<file path="src/rtl/ladder_arbiter.sv">
// ladder_arbiter: round-robin grant of a shared ladder-count engine.
// A granted requester's delta is latched, then count climbs 0..delta,
// falls back to 0, and a one-cycle done pulse reports which requester finished.
module ladder_arbiter #(
  parameter int N_REQ = 4,
  parameter int DW    = 3,
  parameter int CW    = 4
) (
  input  logic                       clk,
  input  logic                       reset,
  input  logic [N_REQ-1:0]           req_valid,
  input  logic [N_REQ*DW-1:0]        req_delta,
  output logic [N_REQ-1:0]           req_ready,
  output logic [CW-1:0]              count,
  output logic                       busy,
  output logic [$clog2(N_REQ)-1:0]   owner,
  output logic                       done,
  output logic [$clog2(N_REQ)-1:0]   done_id
);

  localparam int IW = $clog2(N_REQ);

  typedef enum logic [1:0] {IDLE, UP, DOWN, DONE} state_t;

  state_t           state_reg, state_next;
  logic [CW-1:0]    count_reg, count_next;
  logic [DW-1:0]    s_delta_reg, s_delta_next;
  logic [IW-1:0]    owner_reg, owner_next;
  logic [IW-1:0]    rr_ptr_reg, rr_ptr_next;

  logic [DW-1:0]    delta_arr [N_REQ];
  logic             grant_found;
  logic [IW-1:0]    grant_idx;

  // The count register must be able to hold the largest delta.
  generate
    if (CW < DW) begin : g_width_check
      $error("ladder_arbiter: CW must be >= DW");
    end
  endgenerate

  // Unpack the flat delta bus into one field per requester.
  genvar gi;
  generate
    for (gi = 0; gi < N_REQ; gi++) begin : g_delta
      assign delta_arr[gi] = req_delta[gi*DW +: DW];
    end
  endgenerate

  // Round-robin search: first valid requester at or after rr_ptr, wrapping.
  always_comb begin
    grant_found = 1'b0;
    grant_idx   = '0;
    for (int k = 0; k < N_REQ; k++) begin
      automatic int idx = (int'(rr_ptr_reg) + k) % N_REQ;
      if (!grant_found && req_valid[idx]) begin
        grant_found = 1'b1;
        grant_idx   = IW'(idx);
      end
    end
  end

  // Next-state logic: grant in IDLE, then climb, descend and report.
  always_comb begin
    state_next   = state_reg;
    count_next   = count_reg;
    s_delta_next = s_delta_reg;
    owner_next   = owner_reg;
    rr_ptr_next  = rr_ptr_reg;
    req_ready    = '0;
    done         = 1'b0;
    case (state_reg)
      IDLE: begin
        if (grant_found) begin
          req_ready[grant_idx] = 1'b1;
          s_delta_next         = delta_arr[grant_idx];
          owner_next           = grant_idx;
          rr_ptr_next          = (grant_idx == IW'(N_REQ - 1)) ? '0 : grant_idx + 1'b1;
          count_next           = '0;
          state_next           = (delta_arr[grant_idx] == '0) ? DONE : UP;
        end
      end
      UP: begin
        if (count_reg != CW'(s_delta_reg)) begin
          count_next = count_reg + 1'b1;
        end else begin
          // Peak reached: start descending; a peak of 1 lands on 0 directly.
          count_next = count_reg - 1'b1;
          state_next = (s_delta_reg == DW'(1)) ? DONE : DOWN;
        end
      end
      DOWN: begin
        count_next = count_reg - 1'b1;
        if (count_reg == CW'(1)) begin
          state_next = DONE;
        end
      end
      DONE: begin
        done       = 1'b1;
        count_next = '0;
        state_next = IDLE;
      end
      default: state_next = IDLE;
    endcase
  end

  // State registers; reset aborts any run without a done pulse.
  always_ff @(posedge clk) begin
    if (reset) begin
      state_reg   <= IDLE;
      count_reg   <= '0;
      s_delta_reg <= '0;
      owner_reg   <= '0;
      rr_ptr_reg  <= '0;
    end else begin
      state_reg   <= state_next;
      count_reg   <= count_next;
      s_delta_reg <= s_delta_next;
      owner_reg   <= owner_next;
      rr_ptr_reg  <= rr_ptr_next;
    end
  end

  assign count   = count_reg;
  assign busy    = (state_reg != IDLE);
  assign owner   = owner_reg;
  assign done_id = done ? owner_reg : '0;

endmodule

</file>
<file path="config.mk">
export PLATFORM = asap7
export DESIGN_NAME = ladder_arbiter
export DESIGN_NICKNAME = d
export VERILOG_FILES = /design/src/rtl/ladder_arbiter.sv
export SDC_FILE = /design/constraint.sdc
export NUM_CORES = 1
export LEC_CHECK = 0
export BUFFER_PORTS_ARGS = -buffer_cell BUFx2_ASAP7_75t_R
export CAP_MARGIN = 20
export CORE_ASPECT_RATIO = 0.7
export CORE_MARGIN = 2
export CORE_UTILIZATION = 35
export CORNER = TC
export CTS_BUF_LIST = BUFx16f_ASAP7_75t_R
export CTS_CLUSTER_SIZE = 16
export DETAILED_ROUTE_END_ITERATION = 7
export GPL_ROUTABILITY_DRIVEN = 0
export SLEW_MARGIN = 5
export SYNTH_ARGS = -nofsm -noshare
export SYNTH_HDL_FRONTEND = slang
export SYNTH_SLANG_ARGS = --single-unit
</file>
<file path="constraint.sdc">
# times in ps, capacitances in fF
create_clock -name clk -period 326 [get_ports clk]
set_input_delay 32.6 -clock clk [delete_from_list [all_inputs] [get_ports clk]]
set_output_delay 32.6 -clock clk [all_outputs]
set_load 2 [all_outputs]
</file>
<file path="asap7_excerpts/config.mk">
# Some lines of asap7/config.mk
# The design's config.mk overrides what is set with ?=.
export DONT_USE_CELLS          = *x1p*_ASAP7* *xp*_ASAP7*
export DONT_USE_CELLS          += SDF* ICG*
export IO_PLACER_H             ?= M4
export IO_PLACER_V             ?= M5
export MIN_ROUTING_LAYER       ?= M2
export MIN_CLK_ROUTING_LAYER   ?= M4
export MAX_ROUTING_LAYER       ?= M7
</file>
<file path="asap7_excerpts/tech.lef">
# Some lines of asap7/lef/asap7_tech_1x_201209.lef
LAYER M2
  TYPE ROUTING ;
  DIRECTION HORIZONTAL ;
  WIDTH 0.018 ;
  PITCH 0.045 0.036 ;
END M2
LAYER M3
  TYPE ROUTING ;
  DIRECTION VERTICAL ;
  PITCH 0.036 ;
  WIDTH 0.018 ;
END M3
LAYER M4
  TYPE ROUTING ;
  DIRECTION HORIZONTAL ;
  PITCH 0.048 ;
  WIDTH 0.024 ;
END M4
LAYER M5
  TYPE ROUTING ;
  DIRECTION VERTICAL ;
  PITCH 0.048 ;
  WIDTH 0.024 ;
END M5
LAYER M6
  TYPE ROUTING ;
  DIRECTION HORIZONTAL ;
  PITCH 0.064 ;
  WIDTH 0.032 ;
END M6
LAYER M7
  TYPE ROUTING ;
  DIRECTION VERTICAL ;
  PITCH 0.064 ;
  WIDTH 0.032 ;
  TYPE ROUTING ;
  DIRECTION VERTICAL ;
END M7
# Some lines of asap7/lef/asap7sc7p5t_28_R_1x_220121a.lef
SITE asap7sc7p5t
  CLASS CORE ;
  SIZE 0.054 BY 0.270 ;
END asap7sc7p5t
</file>
<file path="asap7_excerpts/setRC.tcl">
# Some lines of asap7/setRC.tcl
# kohm/um and fF/um, for estimates until the routed wires are extracted.
set_layer_rc -layer M2 -resistance 4.62311E-02 -capacitance 1.84542E-01
set_layer_rc -layer M3 -resistance 3.63251E-02 -capacitance 1.53955E-01
set_layer_rc -layer M4 -resistance 2.03083E-02 -capacitance 1.89434E-01
set_layer_rc -layer M5 -resistance 1.93005E-02 -capacitance 1.71593E-01
set_layer_rc -layer M6 -resistance 1.18619E-02 -capacitance 1.76146E-01
set_layer_rc -layer M7 -resistance 1.25311E-02 -capacitance 1.47030E-01
set_wire_rc -signal -resistance 3.23151E-02 -capacitance 1.73323E-01
set_wire_rc -clock -resistance 5.13971E-02 -capacitance 1.44549E-01
</file>
<file path="asap7_excerpts/cells.lib">
/* Excerpt of the cell library that the flow read, with its values unchanged. It holds, for a
   selection of cell families, the type with the most instances after synthesis of the first run. It
   also covers part of the worst setup path after layout of the first run. Some of that path's arcs
   have their delay table, in full. All files have the units and conditions of the first. Other
   cells, attributes and tables are omitted. */
/* asap7/lib/NLDM/asap7sc7p5t_INVBUF_RVT_TT_nldm_220122.lib.gz */
library (asap7sc7p5t_INVBUF_RVT_TT_nldm_211120) {
  delay_model : table_lookup;
  capacitive_load_unit (1,ff);
  leakage_power_unit : "1pW";
  time_unit : "1ps";
  voltage_unit : "1V";
  input_threshold_pct_fall : 50;
  input_threshold_pct_rise : 50;
  nom_temperature : 25;
  nom_voltage : 0.7;
  output_threshold_pct_fall : 50;
  output_threshold_pct_rise : 50;
  slew_lower_threshold_pct_fall : 10;
  slew_lower_threshold_pct_rise : 10;
  slew_upper_threshold_pct_fall : 90;
  slew_upper_threshold_pct_rise : 90;
  operating_conditions (PVT_0P7V_25C) {
    process : 1;
    temperature : 25;
    voltage : 0.7;
  }
  lu_table_template (delay_template_7x7_x1) {
    variable_1 : input_net_transition;
    variable_2 : total_output_net_capacitance;
  }
  cell (BUFx2_ASAP7_75t_R) {
    area : 0.0729;
    pin (Y) {
      direction : output;
      function : "A";
      max_capacitance : 92.16;
      timing () {
        related_pin : "A";
        timing_sense : positive_unate;
        timing_type : combinational;
        cell_rise (delay_template_7x7_x1) {
          index_1 ("5, 10, 20, 40, 80, 160, 320");
          index_2 ("1.44, 2.88, 5.76, 11.52, 23.04, 46.08, 92.16");
          values ( \
            "17.1391, 20.4947, 26.5415, 38.1179, 60.9729, 106.576, 197.685", \
            "18.9382, 22.2233, 28.3809, 39.8884, 62.7182, 108.327, 199.436", \
            "22.2077, 25.515, 31.5351, 43.0399, 65.9169, 111.526, 202.637", \
            "27.6291, 31.04, 37.1229, 48.6769, 71.4952, 117.088, 208.215", \
            "34.9755, 38.488, 44.615, 56.2311, 79.1033, 124.755, 215.846", \
            "44.65, 48.4698, 54.6971, 66.3408, 89.2373, 135.164, 226.117", \
            "56.8816, 61.3067, 67.9985, 79.7046, 102.412, 148.057, 239.265" \
          );
        }
      }
    }
    pin (A) {
      direction : input;
      capacitance : 0.534279;
    }
  }
  cell (INVx1_ASAP7_75t_R) {
    area : 0.04374;
    leakage_power () {
      value : 51.1588;
    }
    pin (Y) {
      direction : output;
      function : "!A";
      max_capacitance : 46.08;
    }
    pin (A) {
      direction : input;
      capacitance : 0.619928;
    }
  }
}
/* asap7/lib/NLDM/asap7sc7p5t_OA_RVT_TT_nldm_211120.lib.gz */
library (asap7sc7p5t_OA_RVT_TT_nldm_211120) {
  cell (OA211x2_ASAP7_75t_R) {
    area : 0.11664;
    leakage_power () {
      value : 158.446;
    }
    pin (Y) {
      direction : output;
      function : "(A1 * B * C) + (A2 * B * C)";
      max_capacitance : 92.16;
    }
    pin (A1) {
      direction : input;
      capacitance : 0.488092;
    }
    pin (A2) {
      direction : input;
      capacitance : 0.516908;
    }
    pin (B) {
      direction : input;
      capacitance : 0.393812;
    }
    pin (C) {
      direction : input;
      capacitance : 0.404454;
    }
  }
}
/* asap7/lib/NLDM/asap7sc7p5t_SEQ_RVT_TT_nldm_220123.lib */
library (asap7sc7p5t_SEQ_RVT_TT_nldm_220123) {
  lu_table_template (delay_template_7x7) {
    variable_1 : input_net_transition;
    variable_2 : total_output_net_capacitance;
  }
  cell (DFFHQNx1_ASAP7_75t_R) {
    area : 0.2916;
    leakage_power () {
      value : 229.737;
    }
    pin (QN) {
      direction : output;
      function : "IQN";
      max_capacitance : 46.08;
      timing () {
        related_pin : "CLK";
        timing_sense : non_unate;
        timing_type : rising_edge;
        cell_rise (delay_template_7x7) {
          index_1 ("5, 10, 20, 40, 80, 160, 320");
          index_2 ("0.72, 1.44, 2.88, 5.76, 11.52, 23.04, 46.08");
          values ( \
            "46.8856, 51.7585, 59.6949, 73.0025, 96.6372, 142.289, 233.065", \
            "48.6113, 53.4897, 61.4278, 74.7336, 98.3684, 144.016, 234.801", \
            "51.8696, 56.7494, 64.6866, 77.9935, 101.628, 147.28, 238.056", \
            "57.2704, 62.1524, 70.0953, 83.3979, 107.046, 152.682, 243.462", \
            "64.7174, 69.5804, 77.5282, 90.8352, 114.478, 160.117, 250.894", \
            "74.8327, 79.7006, 87.6505, 100.964, 124.6, 170.263, 261.046", \
            "88.0252, 92.9301, 100.866, 114.184, 137.832, 183.475, 274.383" \
          );
        }
      }
    }
    pin (CLK) {
      direction : input;
      capacitance : 0.474736;
    }
    pin (D) {
      direction : input;
      capacitance : 0.558822;
    }
    ff (IQN,IQNN) {
      clocked_on : "CLK";
      next_state : "!D";
    }
  }
}
</file>
### After elaboration in Yosys (flattened, before gate mapping)

Index checks and enable logic that the tools add are counted.
W data, S select, Z words.

| word-level totals | value |
|---|---|
| output and inout bits | 14 |
| bits of input ports | 18 |
| logic and storage cells | 85 |
| register bits after elaboration | 13 |

| cells by class | value |
|---|---|
| multiplexer cells | 38 |
| reductions and logical operators | 15 |
| magnitude comparators | 7 |
| equal/unequal tests | 10 |
| bitwise gates (word level) | 4 |
| add/subtract/negate cells | 6 |

Operators by type and width:

| kind | count |
|---|---|
| $mux W2 | 10 |
| $mux W4 | 4 |
| $pmux W4 S4 | 1 |
| $mux W1 | 14 |
| $lt A3 B4 Y1 const B | 3 |
| $bmux W1 S2 | 4 |
| $pmux W2 S4 | 1 |
| $bmux W3 S2 | 1 |
| $eq A2 B2 Y1 const B | 3 |
| $lt A2 B3 Y1 const B | 2 |
| $mux W3 | 2 |
| $ne A2 B2 Y1 const B | 3 |
| $reduce_or A2 Y1 | 3 |
| $add A2 B1 Y2 const B | 2 |
| $add A2 B2 Y2 const B | 2 |
| $add A4 B1 Y4 const B | 1 |
| $eq A4 B1 Y1 const B | 1 |
| $logic_and A1 B1 Y1 | 4 |
| $ne A4 B3 Y1 | 1 |
| $sub A4 B1 Y4 const B | 1 |
| $and A1 B1 Y1 const A | 3 |
| $eq A3 B1 Y1 const B | 1 |
| $ge A3 B3 Y1 const B | 1 |
| $logic_not A1 Y1 | 3 |
| 9 further kinds | 9 |

### Depth between registers and ports, before layout

Gate-level depths: netlist of the first run.

| logic depth | value |
|---|---|
| depth in word-level cells | 22 |
| gate-level depth with buffers | 7 |
| mapped depth without buffers | 6 |

### Worst setup path after synthesis of the first run

Ideal clock, no wire load.

| path | value |
|---|---|
| path type | reg-to-reg |
| start point | reg count_reg[0] (netlist: count[0]) |
| end point | reg count_reg[2] (netlist: count[2]) |
| buffers on the path | 1 |
| cell stages (with the launch flop) | 8 |
| clock period less this slack | 258.2 ps |
| arrival time | 240.8 ps |
| setup time | 17.4 ps |
| slack | 67.8 ps |
| data required time | 308.6 ps |
| cells stage by stage | DFFHQNx1 BUFx6f XNOR2x2 AND4x2 AO21x2 AO221x1 OA21x2 OA21x2 |

| on the way | value |
|---|---|
| longest elaborated chain between the ends | 3 |
| elaborated cells on any way between the ends | 5 |
| classes of those cells | add/sub (2); eq/ne (1); mux (2) |

Ends and longest elaborated chain:

| item | line | text |
|---|---|---|
| from (decl) | 26 | `logic [CW-1:0] count_reg, count_next;` |
| from (signal assigned) | 117 | `count_reg <= count_next;` |
| $sub A4 B1 Y4 (tied with other cells) | 88, 93 |  |
| $mux W4 | 84 | `if (count_reg != CW'(s_delta_reg)) begin` |
| $pmux W4 S4 * | 72 | `case (state_reg)` |

Every way passes the cells marked *; elsewhere a longest branch is shown, timed or not.
A chain may end at the register's enable or synchronous reset.

### Final worst setup path of the first run

| path | value |
|---|---|
| start point | reg state_reg[0] |
| end point | out req_ready[3] |

| on the way | value |
|---|---|
| longest elaborated chain between the ends | 2 |

Ends and longest elaborated chain:

| item | line | text |
|---|---|---|
| from (decl) | 25 | `state_t state_reg, state_next;` |
| from (signal assigned) | 116 | `state_reg <= state_next;` |
| $logic_not A2 Y1 | 72 |  |
| $mux W4 | 72 |  |
| to (decl) | 13 | `output logic [N_REQ-1:0] req_ready,` |

No other way between the ends.

### Cells and area after synthesis of the first run, for the excerpt's cell types

Instances and area:

| cell type | count | area (um2) |
|---|---|---|
| INVx1 | 23 | 1.006 |
| OA211x2 | 15 | 1.750 |
| DFFHQNx1 | 13 | 3.791 |
| BUFx2 | 4 | 0.292 |
| other types (28) | 78 | 9.040 |
| total | 133 | 15.878 |

### Cell delays on the worst setup path of the routed design of the first run

Extracted parasitics: loads include the wires, and delays are computed at the effective capacitance, not at the whole load.

| launch | value |
|---|---|
| path type | reg-to-output |
| clock arrival at the launching flip-flop | 34.9 ps |

Arc by arc:

| cell type | timing arc | edges | wire delay to the input (ps) | input transition (ps) | load (fF) | arc delay (ps) |
|---|---|---|---|---|---|---|
| DFFHQNx1 | CLK->QN | rise->rise | 0.0 | 8.8 | 10.28 | 92.1 |
| AND3x1 | B->Y | rise->rise | 1.3 | 103.7 | 7.77 | 68.7 |
| AND2x2 | B->Y | rise->rise | 0.4 | 77.0 | 2.15 | 37.2 |
| AND2x2 | B->Y | rise->rise | 0.1 | 16.6 | 0.86 | 21.6 |
| BUFx2 | A->Y | rise->rise | 0.1 | 9.2 | 2.23 | 20.4 |

| at the end point | value |
|---|---|
| arrival time | 277.0 ps |
| data required time | 293.4 ps |
| slack | 16.4 ps |

==> results of run 1 <==
path summary, 6_finish.rpt:
path | start | end | depth (start not counted)
setup / recovery | state_reg[0]$_SDFFE_PP0P_ | req_ready[3] | 4
hold / removal | reset | rr_ptr_reg[0]$_SDFFE_PP0P_ | 2
setup reg to reg | rr_ptr_reg[0]$_SDFFE_PP0P_ | s_delta_reg[1]$_SDFFE_PP0P_ | 7
hold reg to reg | rr_ptr_reg[0]$_SDFFE_PP0P_ | rr_ptr_reg[0]$_SDFFE_PP0P_ | 1
layer usage:
metal | up-vias | part of all wire [%] | track usage [%] | wire [um]
M6 | 0 | 0 | 0 | 0
M3 | 79 | 42 | 6.750 | 156
M4 | 19 | 9.9 | 2.118 | 37
M2 | 715 | 42 | 8.566 | 157
M5 | 0 | 6.1 | 2.063 | 23
M1 | 533 | - | - | -
M7 | - | 0 | 0 | 0
per-stage QoR:
step                instance area [sq um]  utilization [%]
finish                              19.99            46.32
CTS                                 19.73            45.71
global route                        19.99            46.32
detailed placement                  18.72            43.38
floorplan                           15.88                -
global placement                    18.72            43.38
placed cells by master (no fill, tap or decap):
cell type	n
AND4x2	1
NOR3x2	1
OA22x2	1
AOI21x1	1
DFFHQNx1	13
XNOR2x2	3
AOI211x1	3
BUFx2	31
AND2x2	9
AND5x1	1
OAI21x1	3
XNOR2x1	1
AO22x1	1
OA21x2	5
AO221x1	4
INVx1	24
NOR2x1	2
BUFx3	5
OAI22x1	1
OR3x1	6
INVx2	1
AO21x1	7
AO211x2	4
NAND2x1	6
OR2x2	3
AO21x2	1
OR4x2	1
AND3x1	6
OA211x2	15
AO32x1	1
AOI22x1	1
BUFx16f	3
critical path, cell delays in order (launching register included):
cell and delay (ps):
DFFHQNx1 92, AND3x1 69, AND2x2 37, AND2x2 22
BUFx2 20
kinds of logic after synthesis:
kind of cell | Yosys count
buffers and inverters | 32
XOR/XNOR | 4
AO/OA/AOI/OAI | 48
AND/OR/NAND/NOR | 36
flip-flops | 13
power breakdown:
part	switching (mW)	total [mW]	internal [mW]
Sequential	0.0230	0.104	0.0814
Clock	0.0223	0.0864	0.0641
Combinational	0.113	0.235	0.122
final cells by class:
class                      count  area (sq um)  share of cell area, %
tap                           40         1.166                  5.835
clock inverter                 1       0.04374                 0.2188
clock buffer                   3        0.9623                  4.814
sequential                    13         3.791                  18.96
multi-input combinational     88         10.26                  51.35
inverter                      24         1.064                  5.325
timing repair buffer          36         2.697                  13.49
repair_timing:
item | CTS | global route
endpoints found under the hold margin | 0 | 0
setup buffers | 0 | 3
endpoints found under the setup margin | 0 | 1
==> impl_metrics.toml, run 1 <==
[pwr]
power_density_mw_per_mm2 = 21320
p_leak_nw = 17.07
ir_worst_vdd_mv = 5.644
p_total_mw = 0.4261

[sta]
fin_worst_skew_ps = 2.003
fin_ws_ps = 16.41
finalCriticalPeriod_ps = 309.6
finalSetupTns_ps = 0
rsz0062_at_grt = "no"
hold_ws_ps = 10.19
worst_pin_slew_ps = 103.7
post-route-period-util_pct = 94.97
finalSetupViolations = 0
drv_slew = 0
maxSlewHeadroom_pct = 67.59
fmax_mhz = 3230
hold_viol_final = 0

[synthesis]
yosysSeqAreaShare_pct = 23.88
yosys.area_share.simple_pct = 21.67
synth-compound-area-share_pct = 38.84
syn_avg_cell_area_sq_um = 0.1194
synth-seq-cells = 13
ys_top_cells_by_count = "23 x INVx1, 15 x OA211x2, 13 x DFFHQNx1"
ys.flop_type = "DFFHQNx1"
synth_fp_nets = 151
synthXorXnorAreaFrac_pct = 4.132
synth_top_area_share_pct = 23.88
yosysWarnings = 1
synth-async-reset-ratio_pct = 0
synth.most_common_cell = "INVx1"
synth_cells = 133
synthDistinctLibCells = 32
synth_comb_area_leader = "compound AO/OA/AOI/OAI gates"
synthTopCellsByArea = "DFFHQNx1 24%, OA211x2 11%, INVx1 6.3%"
synth_area_sq_um = 15.88
yosysTopAreaCell = "DFFHQNx1"
synthAdderAreaFrac_pct = 0

[cells_and_area]
finalNetCount = 184
largest_register_ffs = 4
n_antenna_cell = 0
areaGrowthSynthToFinish_pct = 25.89
fillCellCount = 210
drive_above_1_share_pct = 50.91
fin_cells = 205

[critical_path]
worstPathMaxFanout = 10
startpoint_type = "flip-flop"
worstSetupPathType = "reg2out"
arrival_ps = 277
r2r_setup_slack_ps = 41
worst_setup_path_end_kind = "output port"
required_ps = 293

[detailed_routing]
wl_per_cell_um = 1.824
num_vias = 1346
vias_per_cell = 6.566
ant_nets = 0
drcViolationCount = 0
routed_wl_um = 374
first_pass_iters = 2
drtIter0Drc = 21

[clock_tree]
clk-insertion-delay-late_ps = 36
cts_root_buf = "BUFx16f"
clock_path_buffers = 2
cts_max_level = 1
clkSinkCount = 13
hold_buffers = 0
clk_pin_slew_worst_paths_ps = 9
cts_tree = "done"
cts_buffers = 3
cts_resized = 0

[floorplanning]
ioPinCount = 32
start_util_pct = 36.79
dieArea_sq_um = 116.1
die_y_um = 9.635
die_width_um = 12.05
fp-row-count = 20
core_area_sq_um = 43.16

[grt]
track_usage_pct = 3.957
grt_max_degree = 14
grt_pass1_wl_um = 589
grt_pass1_vias = 1229
overflow = 0

[min_path]
hold_path.class = "in2reg"

[placement]
dp_hpwl_um = 304.6
io_buffers = 31
pre_cts_slack_ps = 44.75
dp.cells = 198

[status]
outcome = "complete, no violations"

[job]
maxCapViolCount = 0
Power figures use the tool's default switching activity.
==> run 2: changes to the inputs <==
--- a/config.mk
+++ b/config.mk
@@ -10,3 +10,3 @@
 export CORE_ASPECT_RATIO = 0.7
-export CORE_MARGIN = 2
+export CORE_MARGIN = 0.5
 export CORE_UTILIZATION = 35
==> constraint.sdc (replaced) <==
# times in ps, capacitances in fF
create_clock -name clk -period 326 [get_ports clk]
set_input_delay 48.9 -clock clk [delete_from_list [all_inputs] [get_ports clk]]
set_output_delay 48.9 -clock clk [all_outputs]
set_load 2 [all_outputs]
==> run 2 against run 1 <==
Net effect: global-route usage is 3.2 points higher; critical path depth rose by 2; worst hold slack better by 15 ps; critical path type unchanged; critical endpoint unchanged.
==> impl_metrics.toml, run 2 (synthesized netlist as in run 1, its figures left out) <==
[detailed_routing]
ant_nets = 0
routed_wl_um = 321
drcViolationCount = 0
wl_m3_um = 135
wl_per_cell_um = 1.566
first_pass_iters = 3
vias_per_cell = 6.478
wl_m4_um = 32
num_vias = 1328
wl_m2_um = 140
drtIter0Drc = 37

[critical_path]
required_ps = 277
worstSetupPathType = "reg2out"
rr_startpoint = "rr_ptr_reg[0]$_SDFFE_PP0P_"
reg2reg_depth = 7
worstPathMaxFanout = 7
startpoint_type = "flip-flop"
cpMostUsedCell = "AND2x2"
path_cells = "NAND2x1 > OA211x2 > OA22x2 > AND2x2 > AND2x2 > BUFx2"
worst_setup_path_end_kind = "output port"
timing.rr.end = "s_delta_reg[1]$_SDFFE_PP0P_"
arrival_ps = 271
cpPeakStageDelay_ps = 67
cp_slowest_cell = "DFFHQNx1"
r2r_setup_slack_ps = 41

[cells_and_area]
fin_area_sq_um = 19.99
final_common_cell = "BUFx2"
fillCellCount = 213
finalNetCount = 184
drive_above_1_share_pct = 50.91
final_cell_mix = "31 x BUFx2, 24 x INVx1, 15 x OA211x2"
multi_input_area_sq_um = 10.26
regArea_sq_um = 3.791
n_antenna_cell = 0
largest_register_ffs = 4
areaGrowthSynthToFinish_pct = 25.89

[placement]
dp_hpwl_um = 257.9
pre_cts_slack_ps = 27.09
io_buffers = 31
dpl_cell_area_sq_um = 18.81

[sta]
finalSetupViolations = 0
finalCriticalPeriod_ps = 320.0
hold_viol_final = 0
maxSlewHeadroom_pct = 74.18
post-route-period-util_pct = 98.16
rsz0062_at_grt = "no"
drv_slew = 0
hold_ws_ps = 25.37
finalSetupTns_ps = 0
worst_pin_slew_ps = 82.61
fin_ws_ps = 5.998
fmax_mhz = 3125
fin_worst_skew_ps = 1.352

[clock_tree]
clk-insertion-delay-late_ps = 35
clk_pin_slew_worst_paths_ps = 9
clock_path_buffers = 2
cts_root_buf = "BUFx16f"
cts_buffers = 3
clkSinkCount = 13
cts_tree = "done"
cts_max_level = 1
hold_buffers = 0

[floorplanning]
die_width_um = 9.050
dieArea_sq_um = 60.05
die_y_um = 6.635
start_util_pct = 36.79
core_area_sq_um = 43.16
ioPinCount = 32
fp-row-count = 20

[pwr]
switchingPower_mw = 0.1569
p_leak_nw = 17.00
power_density_mw_per_mm2 = 21370
internal_power_mw = 0.2702
p_sw_share_pct = 36.73
pwr-share-seq_pct = 23.8
ir_worst_vdd_mv = 5.026
power_frac_comb_pct = 56.3
pwr-share-clk_pct = 19.9

[min_path]
min_from = "reset"
hold_depth = 2
hold_path.class = "in2reg"
holdPathEnd = "rr_ptr_reg[0]$_SDFFE_PP0P_"

[grt]
grt_pass1_wl_um = 519
grt_pass1_vias = 1241
grt_max_degree = 14
track_usage_pct = 7.128
overflow = 0

[job]
maxCapViolCount = 0

[status]
outcome = "complete, no violations"
==> run 2: timing repair <==
action                     in CTS  in global routing
setup endpoints to repair       1                  0
gates resized for setup         0                  0
setup buffers                   2                  0
==> run 2: through the flow <==
step                total power [mW]  cells  utilization [%]
global placement              0.3352    199            43.58
detailed placement            0.3392    199            43.58
CTS                           0.4286    205            46.32
global route                  0.4434    205            46.32
finish                        0.4271    205            46.32
floorplan                     0.3063    133                -
==> run 2: worst max-delay path: cells and delay by family, from the launching register on <==
kind                   cells  cell delay [ps]
AOI/OAI and AO/OA          2               79
buffers and inverters      1               21
DFF                        1               67
and+or+nand+nor            3               67
==> run 2: area by class of cell <==
| type | count | share of cell area (%) |
|---|---|---|
| flip-flops and latches | 13 | 18.96 |
| clock inverters | 1 | 0.2188 |
| multi-input cells | 88 | 51.35 |
| repair buffers | 36 | 13.49 |
| inverters | 24 | 5.325 |
| clock buffers | 3 | 4.814 |
| well taps | 40 | 5.835 |
==> run 2: power by group through the flow <==
stage / Combinational [mW] / Sequential (mW) / Clock [mW]
6_report: 0.241 / 0.102 / 0.0851
5_1_grt: 0.252 / 0.104 / 0.0882
4_1_cts: 0.241 / 0.102 / 0.0859
3_5_place_dp: 0.237 / 0.103 / 0
3_3_place_gp: 0.233 / 0.102 / 0
2_1_floorplan: 0.212 / 0.0938 / 0
==> run 2: how the worst max path moves through the flow <==
| stage | startpoint | slack (ps) | endpoint | depth (start not counted) |
|---|---|---|---|---|
| CTS | rr_ptr_reg[0]$_SDFFE_PP0P_ | 7 | req_ready[3] | 6 |
| finish | rr_ptr_reg[0]$_SDFFE_PP0P_ | 6 | req_ready[3] | 6 |
| detailed placement | req_valid[1] | 27 | s_delta_reg[2]$_SDFFE_PP0P_ | 7 |
| global route | rr_ptr_reg[0]$_SDFFE_PP0P_ | 1 | req_ready[3] | 6 |
| floorplan | rr_ptr_reg[0]$_SDFFE_PP0P_ | 66 | req_ready[3] | 6 |
| global placement | req_valid[1] | 34 | s_delta_reg[2]$_SDFFE_PP0P_ | 7 |
==> run 2: per-layer routing <==
| layer | vias up | GRT usage, % | share of wire (%) |
|---|---|---|---|
| M1 | 532 | - | - |
| M2 | 700 | 17.46 | 44 |
| M3 | 79 | 12.17 | 42 |
| M4 | 17 | 2.697 | 10 |
| M5 | 0 | 3.023 | 4.0 |
| M6 | 0 | 0 | 0 |
| M7 | - | 0 | 0 |
